`src/rtl/if_stage_fetch_unit.sv`:
```
// Instruction-fetch stage with IF/ID pipeline register, one-entry skid buffer
// for freeze, branch redirect and a retired-fetch counter.
module if_stage_fetch_unit #(
    parameter int unsigned ADDR_W = 32,
    parameter int unsigned DATA_W = 32,
    parameter logic [ADDR_W-1:0] RESET_PC = '0,
    parameter int unsigned PC_STEP = 4,
    parameter int unsigned CNT_W = 32
) (
    input  logic              clk,
    input  logic              rst,
    input  logic              freeze,
    input  logic              branch_taken,
    input  logic [ADDR_W-1:0] branch_addr,
    output logic              imem_req,
    output logic [ADDR_W-1:0] imem_addr,
    input  logic [DATA_W-1:0] imem_rdata,
    input  logic              imem_ready,
    output logic [ADDR_W-1:0] if_id_pc,
    output logic [DATA_W-1:0] if_id_instr,
    output logic              if_id_valid,
    output logic [CNT_W-1:0]  fetch_count
);

    typedef enum logic [1:0] {
        S_REDIR = 2'd0,
        S_REQ   = 2'd1,
        S_HOLD  = 2'd2
    } state_t;

    state_t            state;
    logic [ADDR_W-1:0] pc;
    logic [ADDR_W-1:0] pc_inc;
    logic [ADDR_W-1:0] buf_pc;
    logic [DATA_W-1:0] buf_instr;
    logic              buf_valid;

    assign pc_inc    = pc + ADDR_W'(PC_STEP);
    assign imem_addr = pc;

    // imem_req is registered alongside the state so it is a clean Moore output
    always_ff @(posedge clk or negedge rst) begin
        if (!rst) begin
            state       <= S_REDIR;
            pc          <= RESET_PC;
            imem_req    <= 1'b0;
            if_id_pc    <= '0;
            if_id_instr <= '0;
            if_id_valid <= 1'b0;
            fetch_count <= '0;
            buf_pc      <= '0;
            buf_instr   <= '0;
            buf_valid   <= 1'b0;
        end else if (branch_taken) begin
            // Redirect wins over freeze and any data returning this cycle
            pc          <= branch_addr;
            if_id_valid <= 1'b0;
            if_id_instr <= '0;
            buf_valid   <= 1'b0;
            state       <= S_REDIR;
            imem_req    <= 1'b0;
        end else begin
            case (state)
                S_REDIR: begin
                    if (!freeze) begin
                        if_id_valid <= 1'b0;
                    end
                    state    <= S_REQ;
                    imem_req <= 1'b1;
                end
                S_REQ: begin
                    if (imem_ready) begin
                        pc <= pc_inc;
                        if (freeze) begin
                            buf_pc    <= pc_inc;
                            buf_instr <= imem_rdata;
                            buf_valid <= 1'b1;
                            state     <= S_HOLD;
                            imem_req  <= 1'b0;
                        end else begin
                            if_id_pc    <= pc_inc;
                            if_id_instr <= imem_rdata;
                            if_id_valid <= 1'b1;
                            fetch_count <= fetch_count + CNT_W'(1);
                        end
                    end else if (!freeze) begin
                        if_id_valid <= 1'b0;
                    end
                end
                S_HOLD: begin
                    if (!freeze) begin
                        if_id_pc    <= buf_pc;
                        if_id_instr <= buf_instr;
                        if_id_valid <= buf_valid;
                        if (buf_valid) begin
                            fetch_count <= fetch_count + CNT_W'(1);
                        end
                        buf_valid <= 1'b0;
                        state     <= S_REQ;
                        imem_req  <= 1'b1;
                    end
                end
                default: begin
                    state    <= S_REDIR;
                    imem_req <= 1'b0;
                end
            endcase
        end
    end

endmodule

```
`config.mk`:
```
export PLATFORM = ihp-sg13g2
export DESIGN_NAME = if_stage_fetch_unit
export DESIGN_NICKNAME = d
export VERILOG_FILES = /design/src/rtl/if_stage_fetch_unit.sv
export SDC_FILE = /design/constraint.sdc
export NUM_CORES = 1
export LEC_CHECK = 0
export BUFFER_PORTS_ARGS = -buffer_cell sg13g2_buf_2
export CORE_UTILIZATION = 43
export CTS_BUF_LIST = sg13g2_buf_16
export DETAILED_ROUTE_END_ITERATION = 6
export GPL_TIMING_DRIVEN = 0
export HOLD_SLACK_MARGIN = 0.05
export PLACE_DENSITY = 0.66
export SYNTH_ARGS = -nofsm -noshare
export SYNTH_HDL_FRONTEND = slang
export SYNTH_SLANG_ARGS = --single-unit
```
`constraint.sdc`:
```
create_clock -name clk -period 1.6 [get_ports clk]
set_input_delay 0.32 -clock clk [delete_from_list [all_inputs] [get_ports clk]]
set_output_delay 0.32 -clock clk [all_outputs]
set_load 0.01 [all_outputs]
```
==> metrics, run 1 <==
outcome=finished with violations; violated checks=fanout limit; max-fanout violation count=1; Clock Tree Buf Depth=3; DR iter-0 viols=453; Cell Pwr Density=694.7 nW/um^2; DRC errors left=0; register bit total from synthesis=196; dpl hpwl=32.08 mm; # clock sinks=196; Crit Path Category=reg -> reg; total track usage=9.612%; RSZ-0062 raised after global routing=true; initial antenna violation count=0; H-tree depth=5; total gr overflow=0; crit-path max FO=8; hold path depth=3; Ports=199; TritonCTS buffer count=49; Fmax=0.6441 GHz; sequential area share after synthesis=54.78%; die outline width=236.9 um; Critical Path RT=1.76 ns; Cell variety after synth=33; ys flop type=dfrbpq_1; setup TNS=0 ns; CTS tree=done; Placed Cells=1239; headroom to the max-slew limit=88.46%; Synth Warn #=1; tap cells=0; Cell Rows=53; Hold Buf Count CTS=0; Die H=236.9 um; cell count of the worst reg-to-reg path=11; first-pass GRT wire length=61.32 mm; Root Buffer=buf_16; leakage=1292 nW; period utilization=97.04%; final std cells w/o fill=1308; largest net degree at the start of global routing=17; placed inst area=19910 sq um; Critical Path Start=imem_addr[3]; Die Area=56120 sq um; Post-Synthesis Cells=959; WL per Instance=31.65 um; worst-margin pin slew=0.2893 ns; Tightest Hold Check Type=in -> reg; Worst-path clk slew=0.02 ns; VDD IR max=12.15 mV; Total Nets Final=1375; ANT nets after route=0; drt first pass iters=4; IO buf count=196; share of cells above drive strength 1=25.46%; core area=40390 sq um; maxcap violations=0; worst-skew pair later-pin latency=0.29 ns; Tmin final=1.553 ns; syn_nets=1028; Syn Std Cell Area=17530 sq um; Final Hold Fails=0; Avg Cell Area, Syn=18.28 sq um; final core occ=56.01%; Via density=6.142; Vias=8034; final setup fails=0; Initial Utilization=43.40%; Hold Startpoint=branch_addr[5]; CP endpoint kind=flip-flop; Fin Hold WS=0.1918 ns; WP data arrival=1.71 ns; final wirelength=41.39 mm; reg-to-reg critical path startpoint=imem_addr[3]; final instance area=22620 sq um; ANT cells=0; CP Launch Type=flip-flop; max-slew violations=0; global placement routability congestion=0.5210; area delta synth->final=29.07%; vias in the first global route=8439; Clock Skews=0.004840 ns
repair_timing:
action	4_1_cts	5_1_grt
resized for setup	30	42
gates cloned	0	0
setup endpoints to repair	115	137
pin swaps	7	22
setup buffers	7	10
routing by layer:
layer,GRT usage [%],wire length [um],vias to the layer above
Metal5,0,54,-
Metal4,0.09295,642,4
Metal3,15.64,18520,131
Metal2,23.45,22170,3784
Metal1,-,-,4115
final timing paths:
| path | endpoint | slack (ns) |
|---|---|---|
| worst max-delay path | buf_pc[30] | 0.05 |
| worst min-delay path | imem_addr[5] | 0.19 |
| worst max register to register | buf_pc[30] | 0.05 |
| worst min register to register | if_id_pc[18] | 0.28 |
| max in group asynchronous | if_id_pc[5] | 0.18 |
| min in group asynchronous | fetch_count[5] | 0.61 |
synth_stat cells (7+ instances only):
library cell / n / area (sq um)
nand3_1: 29 / 263.1
buf_1: 52 / 377.4
dfrbpq_1: 196 / 9602
xor2_1: 20 / 290.3
buf_2: 21 / 190.5
and3_1: 16 / 203.2
nand4_1: 20 / 217.7
inv_1: 21 / 114.3
o21ai_1: 87 / 789.3
nor2_1: 51 / 370.1
a21o_1: 7 / 88.91
xnor2_1: 62 / 899.9
mux2_1: 77 / 1397
nand2_1: 137 / 994.3
a21oi_1: 78 / 707.6
nor3_1: 35 / 317.5
through the flow:
step	total power, W	setup WS, ns
after floorplan	0.008748	0.2278
after global placement	0.009483	-1.398
after detailed placement	0.009528	-0.5131
after CTS	0.01576	0.01042
after global routing	0.01620	-0.04390
final	0.01571	0.04741
power by group:
group / switching, W / internal [W] / total, W
combinational: 0.000757 / 0.000739 / 0.00150
clock: 0.00177 / 0.00444 / 0.00621
sequential: 0.000325 / 0.00768 / 0.00801
total: 0.00285 / 0.0129 / 0.0157
registers in the layout, summed over array words and instances (netlist names):
signal,flops
state,2
buf_valid,1
buf_instr,32
if_id_valid,1
buf_pc,32
if_id_pc,32
if_id_instr,32
imem_addr,32
fetch_count,32
cell usage in the layout, fill, tap and decap left out:
cell type	instances
nor4_2	2
buf_1	117
dfrbpq_2	3
buf_16	53
or4_1	2
buf_8	9
nor2_1	49
nand3b_1	3
nand3_1	29
nand2_1	136
or3_1	2
nor2_2	3
o21ai_1	87
a21o_1	7
nand4_1	20
or2_1	1
nor4_1	5
buf_2	239
nand2_2	1
nor3_1	26
a21oi_1	78
dfrbpq_1	193
mux2_1	77
and4_1	5
inv_1	25
xnor2_1	62
nor3_2	9
and3_1	16
a21oi_2	1
xor2_1	20
nor2b_1	4
a221oi_1	2
buf_4	12
or2_2	1
nand2b_1	3
and2_1	6
critical path: stages, from the launching register on:
cell      delay, ns
dfrbpq_2       0.20
buf_16         0.08
nand4_1        0.13
buf_1          0.11
or4_1          0.22
buf_8          0.10
buf_16         0.07
buf_16         0.07
buf_16         0.07
nor3_2         0.10
xnor2_1        0.16
a21oi_1        0.10
kinds of logic after synthesis:
kind of cell           count (synthesis)  synth area share, %
buffers and inverters                106                5.373
AND/OR/NAND/NOR                      323                15.79
flip-flops                           196                54.78
XOR/XNOR                              82                6.791
multiplexers                          77                7.971
AO/OA/AOI/OAI                        175                9.296
area by class of cell:
cell class                      instances  area (sq um)
Fill cell                            2119         17770
Sequential cell                       196          9607
Multi-Input combinational cell        657          7071
Timing Repair Buffer                  296          2711
Clock buffer                           49          2223
Buffer                                 85         874.5
Inverter                               21         114.3
Clock inverter                          4         21.77
Power figures use the tool's default switching activity.
==> run 2, diff against run 1 <==
--- a/config.mk
+++ b/config.mk
@@ -10,8 +10,8 @@
 export CTS_BUF_LIST = sg13g2_buf_16
 export DETAILED_ROUTE_END_ITERATION = 6
 export GPL_TIMING_DRIVEN = 0
-export HOLD_SLACK_MARGIN = 0.05
-export PLACE_DENSITY = 0.66
+export HOLD_SLACK_MARGIN = 0.08
+export PLACE_DENSITY = 0.68
 export SYNTH_ARGS = -nofsm -noshare
 export SYNTH_HDL_FRONTEND = slang
 export SYNTH_SLANG_ARGS = --single-unit
==> constraint.sdc (replaced) <==
create_clock -name clk -period 1.3 [get_ports clk]
set_input_delay 0.26 -clock clk [delete_from_list [all_inputs] [get_ports clk]]
set_output_delay 0.26 -clock clk [all_outputs]
set_load 0.01 [all_outputs]
==> run 2 against run 1 <==
  * The flow finishes with violations (fanout limit, setup timing)
  * Die area is the same
  * Via count grew 6.5%
  * Cell count grew 6.0%
  * Register-to-register slack lost 0.27 ns
  * Sequential power grew 23%
  * Highest routed layer is now Metal4
==> metrics, run 2 (synthesized netlist as in run 1, its figures left out) <==
max-fanout violation count=1; initial antenna violation count=0; Ports=199; Initial Utilization=43.40%; Via density=6.173; reg-to-reg critical path startpoint=imem_addr[3]; logic gate share of total power=11.0%; Hold Buf Count CTS=0; maxcap violations=0; headroom to the max-slew limit=89.80%; tap cells=0; Total Nets Final=1453; violated checks=fanout limit, setup timing; Hold Startpoint=branch_addr[17]; Crit Path Category=reg -> reg; Sw Pwr=0.003628 W; WL per Instance=32.12 um; max-slew violations=0; Clock power frac=38.8%; switching part of the total=18.45%; total gr overflow=0; DR iter-0 viols=580; worst-skew pair later-pin latency=0.29 ns; core area=40390 sq um; register area=9627 sq um; ANT nets after route=0; CTS tree=done; die outline width=236.9 um; Cell Pwr Density=778.2 nW/um^2; Vias=8556; total track usage=9.970%; IO buf count=196; Critical Path Start=imem_addr[3]; global placement routability congestion=0.5395; Clock Skews=0.008096 ns; Reg power frac=50.2%; CP Launch Type=flip-flop; final core occ=62.57%; Tmin final=1.524 ns; Root Buffer=buf_16; commonest non-fill, non-tap cells in the layout=buf_2, dfrbpq_1, buf_1; first-pass GRT wire length=63.64 mm; Tightest Hold Check Type=in -> reg; RSZ-0062 raised after global routing=true; vias in the first global route=8554; Fmax=0.6562 GHz; ANT cells=0; WP data arrival=1.69 ns; final setup fails=87; Multi-input gate area=7395 sq um; Die H=236.9 um; Final Hold Fails=0; crit-path max FO=7; final worst slack=-0.2240 ns; # fillers=1900; share of cells above drive strength 1=33.12%; area delta synth->final=44.18%; Clock Tree Buf Depth=3; TritonCTS buffer count=49; period utilization=117.2%; post-place setup slack=-0.7912 ns; CP endpoint kind=flip-flop; most common cell after layout, fill and taps aside=buf_2; Worst-path clk slew=0.02 ns; Die Area=56120 sq um; outcome=finished with violations; leakage=1203 nW; drt first pass iters=5; final wirelength=44.52 mm; # clock sinks=196; internal power=0.01604 W; largest net degree at the start of global routing=17; worst-margin pin slew=0.2557 ns; Critical Path RT=1.46 ns; VDD IR max=19.58 mV; H-tree depth=5; Fin Hold WS=0.1304 ns; dpl hpwl=32.15 mm; Cell Rows=53; DRC errors left=0
run 2: changes by cell type in the layout (fill, tap and decap cells not counted), moves of 11 or more:
cell / previous run / this run
a21oi_1: 78 / 56
a21oi_2: 1 / 23
buf_1: 117 / 136
buf_16: 53 / 86
buf_8: 9 / 40
dfrbpq_1: 193 / 182
dfrbpq_2: 3 / 14
nor3_1: 26 / 9
nor3_2: 9 / 26
run 2: area by class of cell:
cell class	count	area share, %
clock buffer	49	8.795
buffer	71	4.667
clock inverter	4	0.08616
sequential	196	38.10
multi-input combinational	657	29.26
inverter	21	0.4523
timing repair buffer	388	18.64
run 2: metrics by stage:
step                TNS (ns)  cell area (sq um)  std cells  total power, W
finish                -6.244              25270       1386         0.01967
global route          -14.77              25270       1386         0.02024
CTS                   -4.711              23600       1324         0.01950
detailed placement    -89.83              19940       1241         0.01173
global placement     -339.74              19320       1155         0.01168
floorplan                  0              17540        959         0.01077
run 2: worst paths after layout:
path / to / slack [ns] / cells past startpoint
worst max-delay path: if_id_pc[20] / -0.22 / 9
worst min-delay path: imem_addr[17] / 0.13 / 3
worst max register to register: if_id_pc[20] / -0.22 / 9
worst min register to register: fetch_count[31] / 0.28 / 1
max in group asynchronous: if_id_pc[5] / 0.11 / 6
min in group asynchronous: fetch_count[28] / 0.48 / 3
run 2: timing repair:
item                       CTS  global route
setup endpoints to repair  186           188
gates resized for setup    200           125
setup buffers               37            76
pin swaps                   58            59
run 2: power by group through the flow:
stage / Combinational [W] / Sequential, W / Clock (W)
after floorplan: 0.000873 / 0.00990 / 0
after global placement: 0.00176 / 0.00992 / 0
after CTS: 0.00195 / 0.00986 / 0.00768
final: 0.00216 / 0.00987 / 0.00764
after detailed placement: 0.00185 / 0.00989 / 0
after global routing: 0.00235 / 0.00996 / 0.00794
run 2: layer usage:
layer	vias to the layer above	wire [um]	part of all wire (%)	GRT usage, %
Metal2	4037	23860	54	24.90
Metal1	4289	-	-	-
Metal5	-	0	0	0
Metal4	0	1943	4.4	0.5577
Metal3	230	18710	42	15.40
run 2: worst max-delay path, cell delays in order, from the launching register on:
cell      delay, ns
dfrbpq_2       0.20
nand4_1        0.17
or4_1          0.28
buf_8          0.10
buf_16         0.07
buf_2          0.09
buf_16         0.08
o21ai_1        0.16
and3_1         0.18
o21ai_1        0.06
==> run 3, diff against run 2 <==
--- a/config.mk
+++ b/config.mk
@@ -11,7 +11,8 @@
 export DETAILED_ROUTE_END_ITERATION = 6
 export GPL_TIMING_DRIVEN = 0
 export HOLD_SLACK_MARGIN = 0.08
-export PLACE_DENSITY = 0.68
+export PLACE_DENSITY_LB_ADDON = 0.12
+export REMOVE_ABC_BUFFERS = 1
 export SYNTH_ARGS = -nofsm -noshare
 export SYNTH_HDL_FRONTEND = slang
 export SYNTH_SLANG_ARGS = --single-unit
==> run 3 against run 2 <==
  * The flow still finishes with violations (fanout limit, setup timing)
  * Non-clock buffer count is 31 lower
  * Sequential power hardly changed
  * Combinational power is 13% lower
  * Setup slack better by 0.16 ns
  * Clock skew is 0.00098 ns higher
  * Wire length is 6.7% lower
  * Register-to-register slack better by 0.16 ns
  * Critical path depth is 1 lower
  * Critical path type unchanged
  * Clock power is 0.8% higher
  * Global-route usage is 0.41 points lower
  * Cell count is 2.2% lower
  * First-iteration DRC count is 32% lower
==> metrics, run 3 (synthesized netlist as in run 1, its figures left out) <==
outcome=finished with violations; violated checks=fanout limit, setup timing; Reg power frac=50.8%; Worst path top cell family by delay=simple AND/OR/NAND/NOR gates; Critical Path RT=1.46 ns; Tightest Hold Check Type=in -> reg; final wirelength=41.52 mm; RSZ-0062 raised after global routing=true; initial antenna violation count=0; total gr overflow=0; ANT nets after route=0; headroom to the max-slew limit=89.47%; logic gate share of total power=9.7%; core area=40390 sq um; Ports=199; first-pass GRT wire length=61.73 mm; area delta synth->final=36.58%; commonest non-fill, non-tap cells in the layout=buf_2, dfrbpq_1, buf_1; dpl hpwl=29.81 mm; Sw Pwr=0.003550 W; setup TNS=-0.3606 ns; Slowest cell on crit path=or4_1; Die H=236.9 um; max-fanout violation count=1; Hold Buf Count CTS=0; switching part of the total=18.25%; VDD IR max=12.48 mV; worst-skew pair later-pin latency=0.29 ns; Die Area=56120 sq um; Clock power frac=39.6%; Root Buffer=buf_16; most common cell after layout, fill and taps aside=buf_2; Placed Cells=1193; hold path depth=3; Clock Skews=0.009076 ns; overall power=0.01946 W; Worst-path clk slew=0.02 ns; share of cells above drive strength 1=31.00%; CP endpoint kind=flip-flop; DR iter-0 viols=397; Via density=5.976; tap cells=0; largest net degree at the start of global routing=17; crit-path max FO=7; global placement routability congestion=0.5255; maxcap violations=0; # clock sinks=196; vias in the first global route=8606; Cell Pwr Density=812.7 nW/um^2; drt first pass iters=4; final setup fails=15; final instance area=23940 sq um; CTS tree=done; Clock Tree Buf Depth=3; Cell Rows=53; cell count of the worst reg-to-reg path=8; crit-path cells=nand4_1, buf_1, or4_1, buf_8, buf_16, nor3_2, xnor2_1, a21oi_1; Total Nets Final=1422; Final Hold Fails=0; max-slew violations=0; placed inst area=19370 sq um; die outline width=236.9 um; final worst slack=-0.06481 ns; Fmax=0.7327 GHz; internal power=0.01591 W; Crit Path Category=reg -> reg; TritonCTS buffer count=49; leakage=1233 nW; WP data arrival=1.52 ns; DRC errors left=0; final std cells w/o fill=1355; period utilization=105.0%; total track usage=9.559%; worst-margin pin slew=0.2640 ns; Initial Utilization=43.40%; Max stage delay on crit path=0.23 ns; cell count along the critical path=8; Tmin final=1.365 ns; worst path bufs/invs=3; IO buf count=198; WL per Instance=30.64 um; H-tree depth=5; Vias=8097; ANT cells=0; CP Launch Type=flip-flop
==> run 3: changes by cell type in the layout (fill, tap and decap cells not counted), moves of 5 or more <==
cell	delta
a21oi_2	-18
nor3_2	+7
buf_2	-9
dfrbpq_1	-6
nor3_1	-7
nor2_1	+5
buf_8	-9
dfrbpq_2	+6
a21oi_1	+18
nor2_2	-5
buf_4	+11
buf_16	-26
==> run 3: tightest hold or removal path, cell delays in order <==
cell and delay, ns:
buf_2 0.06, nand2_1 0.03, o21ai_1 0.04
==> run 3: cell type report <==
| class | instances | area, sq um |
|---|---|---|
| Clock buffer | 49 | 2223 |
| Clock inverter | 4 | 21.77 |
| Fill cell | 2061 | 16450 |
| Inverter | 21 | 114.3 |
| Multi-Input combinational cell | 657 | 7352 |
| Sequential cell | 196 | 9638 |
| Timing Repair Buffer | 428 | 4590 |
==> run 3: layer usage <==
layer / part of all wire, % / up-vias / global-route usage, % / wire length (um)
Metal3: 48 / 72 / 16.65 / 19800
Metal4: 0.92 / 0 / 0.05422 / 380
Metal5: 0 / - / 0 / 0
Metal1: - / 4210 / - / -
Metal2: 51 / 3815 / 21.98 / 21340
==> run 3: final timing paths <==
path	start	end	slack (ns)
worst max register to register	imem_addr[15]	buf_pc[22]	-0.06
worst max-delay path	imem_addr[15]	buf_pc[22]	-0.06
max in group asynchronous	rst	if_id_pc[1]	0.34
min in group asynchronous	rst	imem_addr[15]	0.55
worst min-delay path	branch_addr[15]	imem_addr[15]	0.14
worst min register to register	fetch_count[31]	fetch_count[31]	0.28
==> run 3: repair_timing <==
| item | 4_1_cts | 5_1_grt |
|---|---|---|
| pin swaps | 50 | 64 |
| setup endpoints to repair | 182 | 144 |
| resized for setup | 172 | 79 |
| setup buffers | 63 | 54 |
==> run 3: power by group through the flow <==
stage	Combinational [W]	Sequential [W]	Clock, W
after floorplan	0.000760	0.00993	0
after global placement	0.00166	0.00998	0
after detailed placement	0.00168	0.00993	0
after CTS	0.00182	0.00989	0.00775
after global routing	0.00208	0.00996	0.00801
final	0.00188	0.00988	0.00770
==> run 3: metrics by stage <==
stage	utilization (%)	setup WS, ns	hold WS (ns)
6_report	59.27	-0.06481	0.1365
5_1_grt	59.27	-0.1355	0.1133
4_1_cts	56.97	-0.06075	0.08756
3_3_place_gp	45.80	-4.569	0.2725
3_5_place_dp	47.97	-0.9861	0.2721
2_1_floorplan	-	-2.376	0.2803
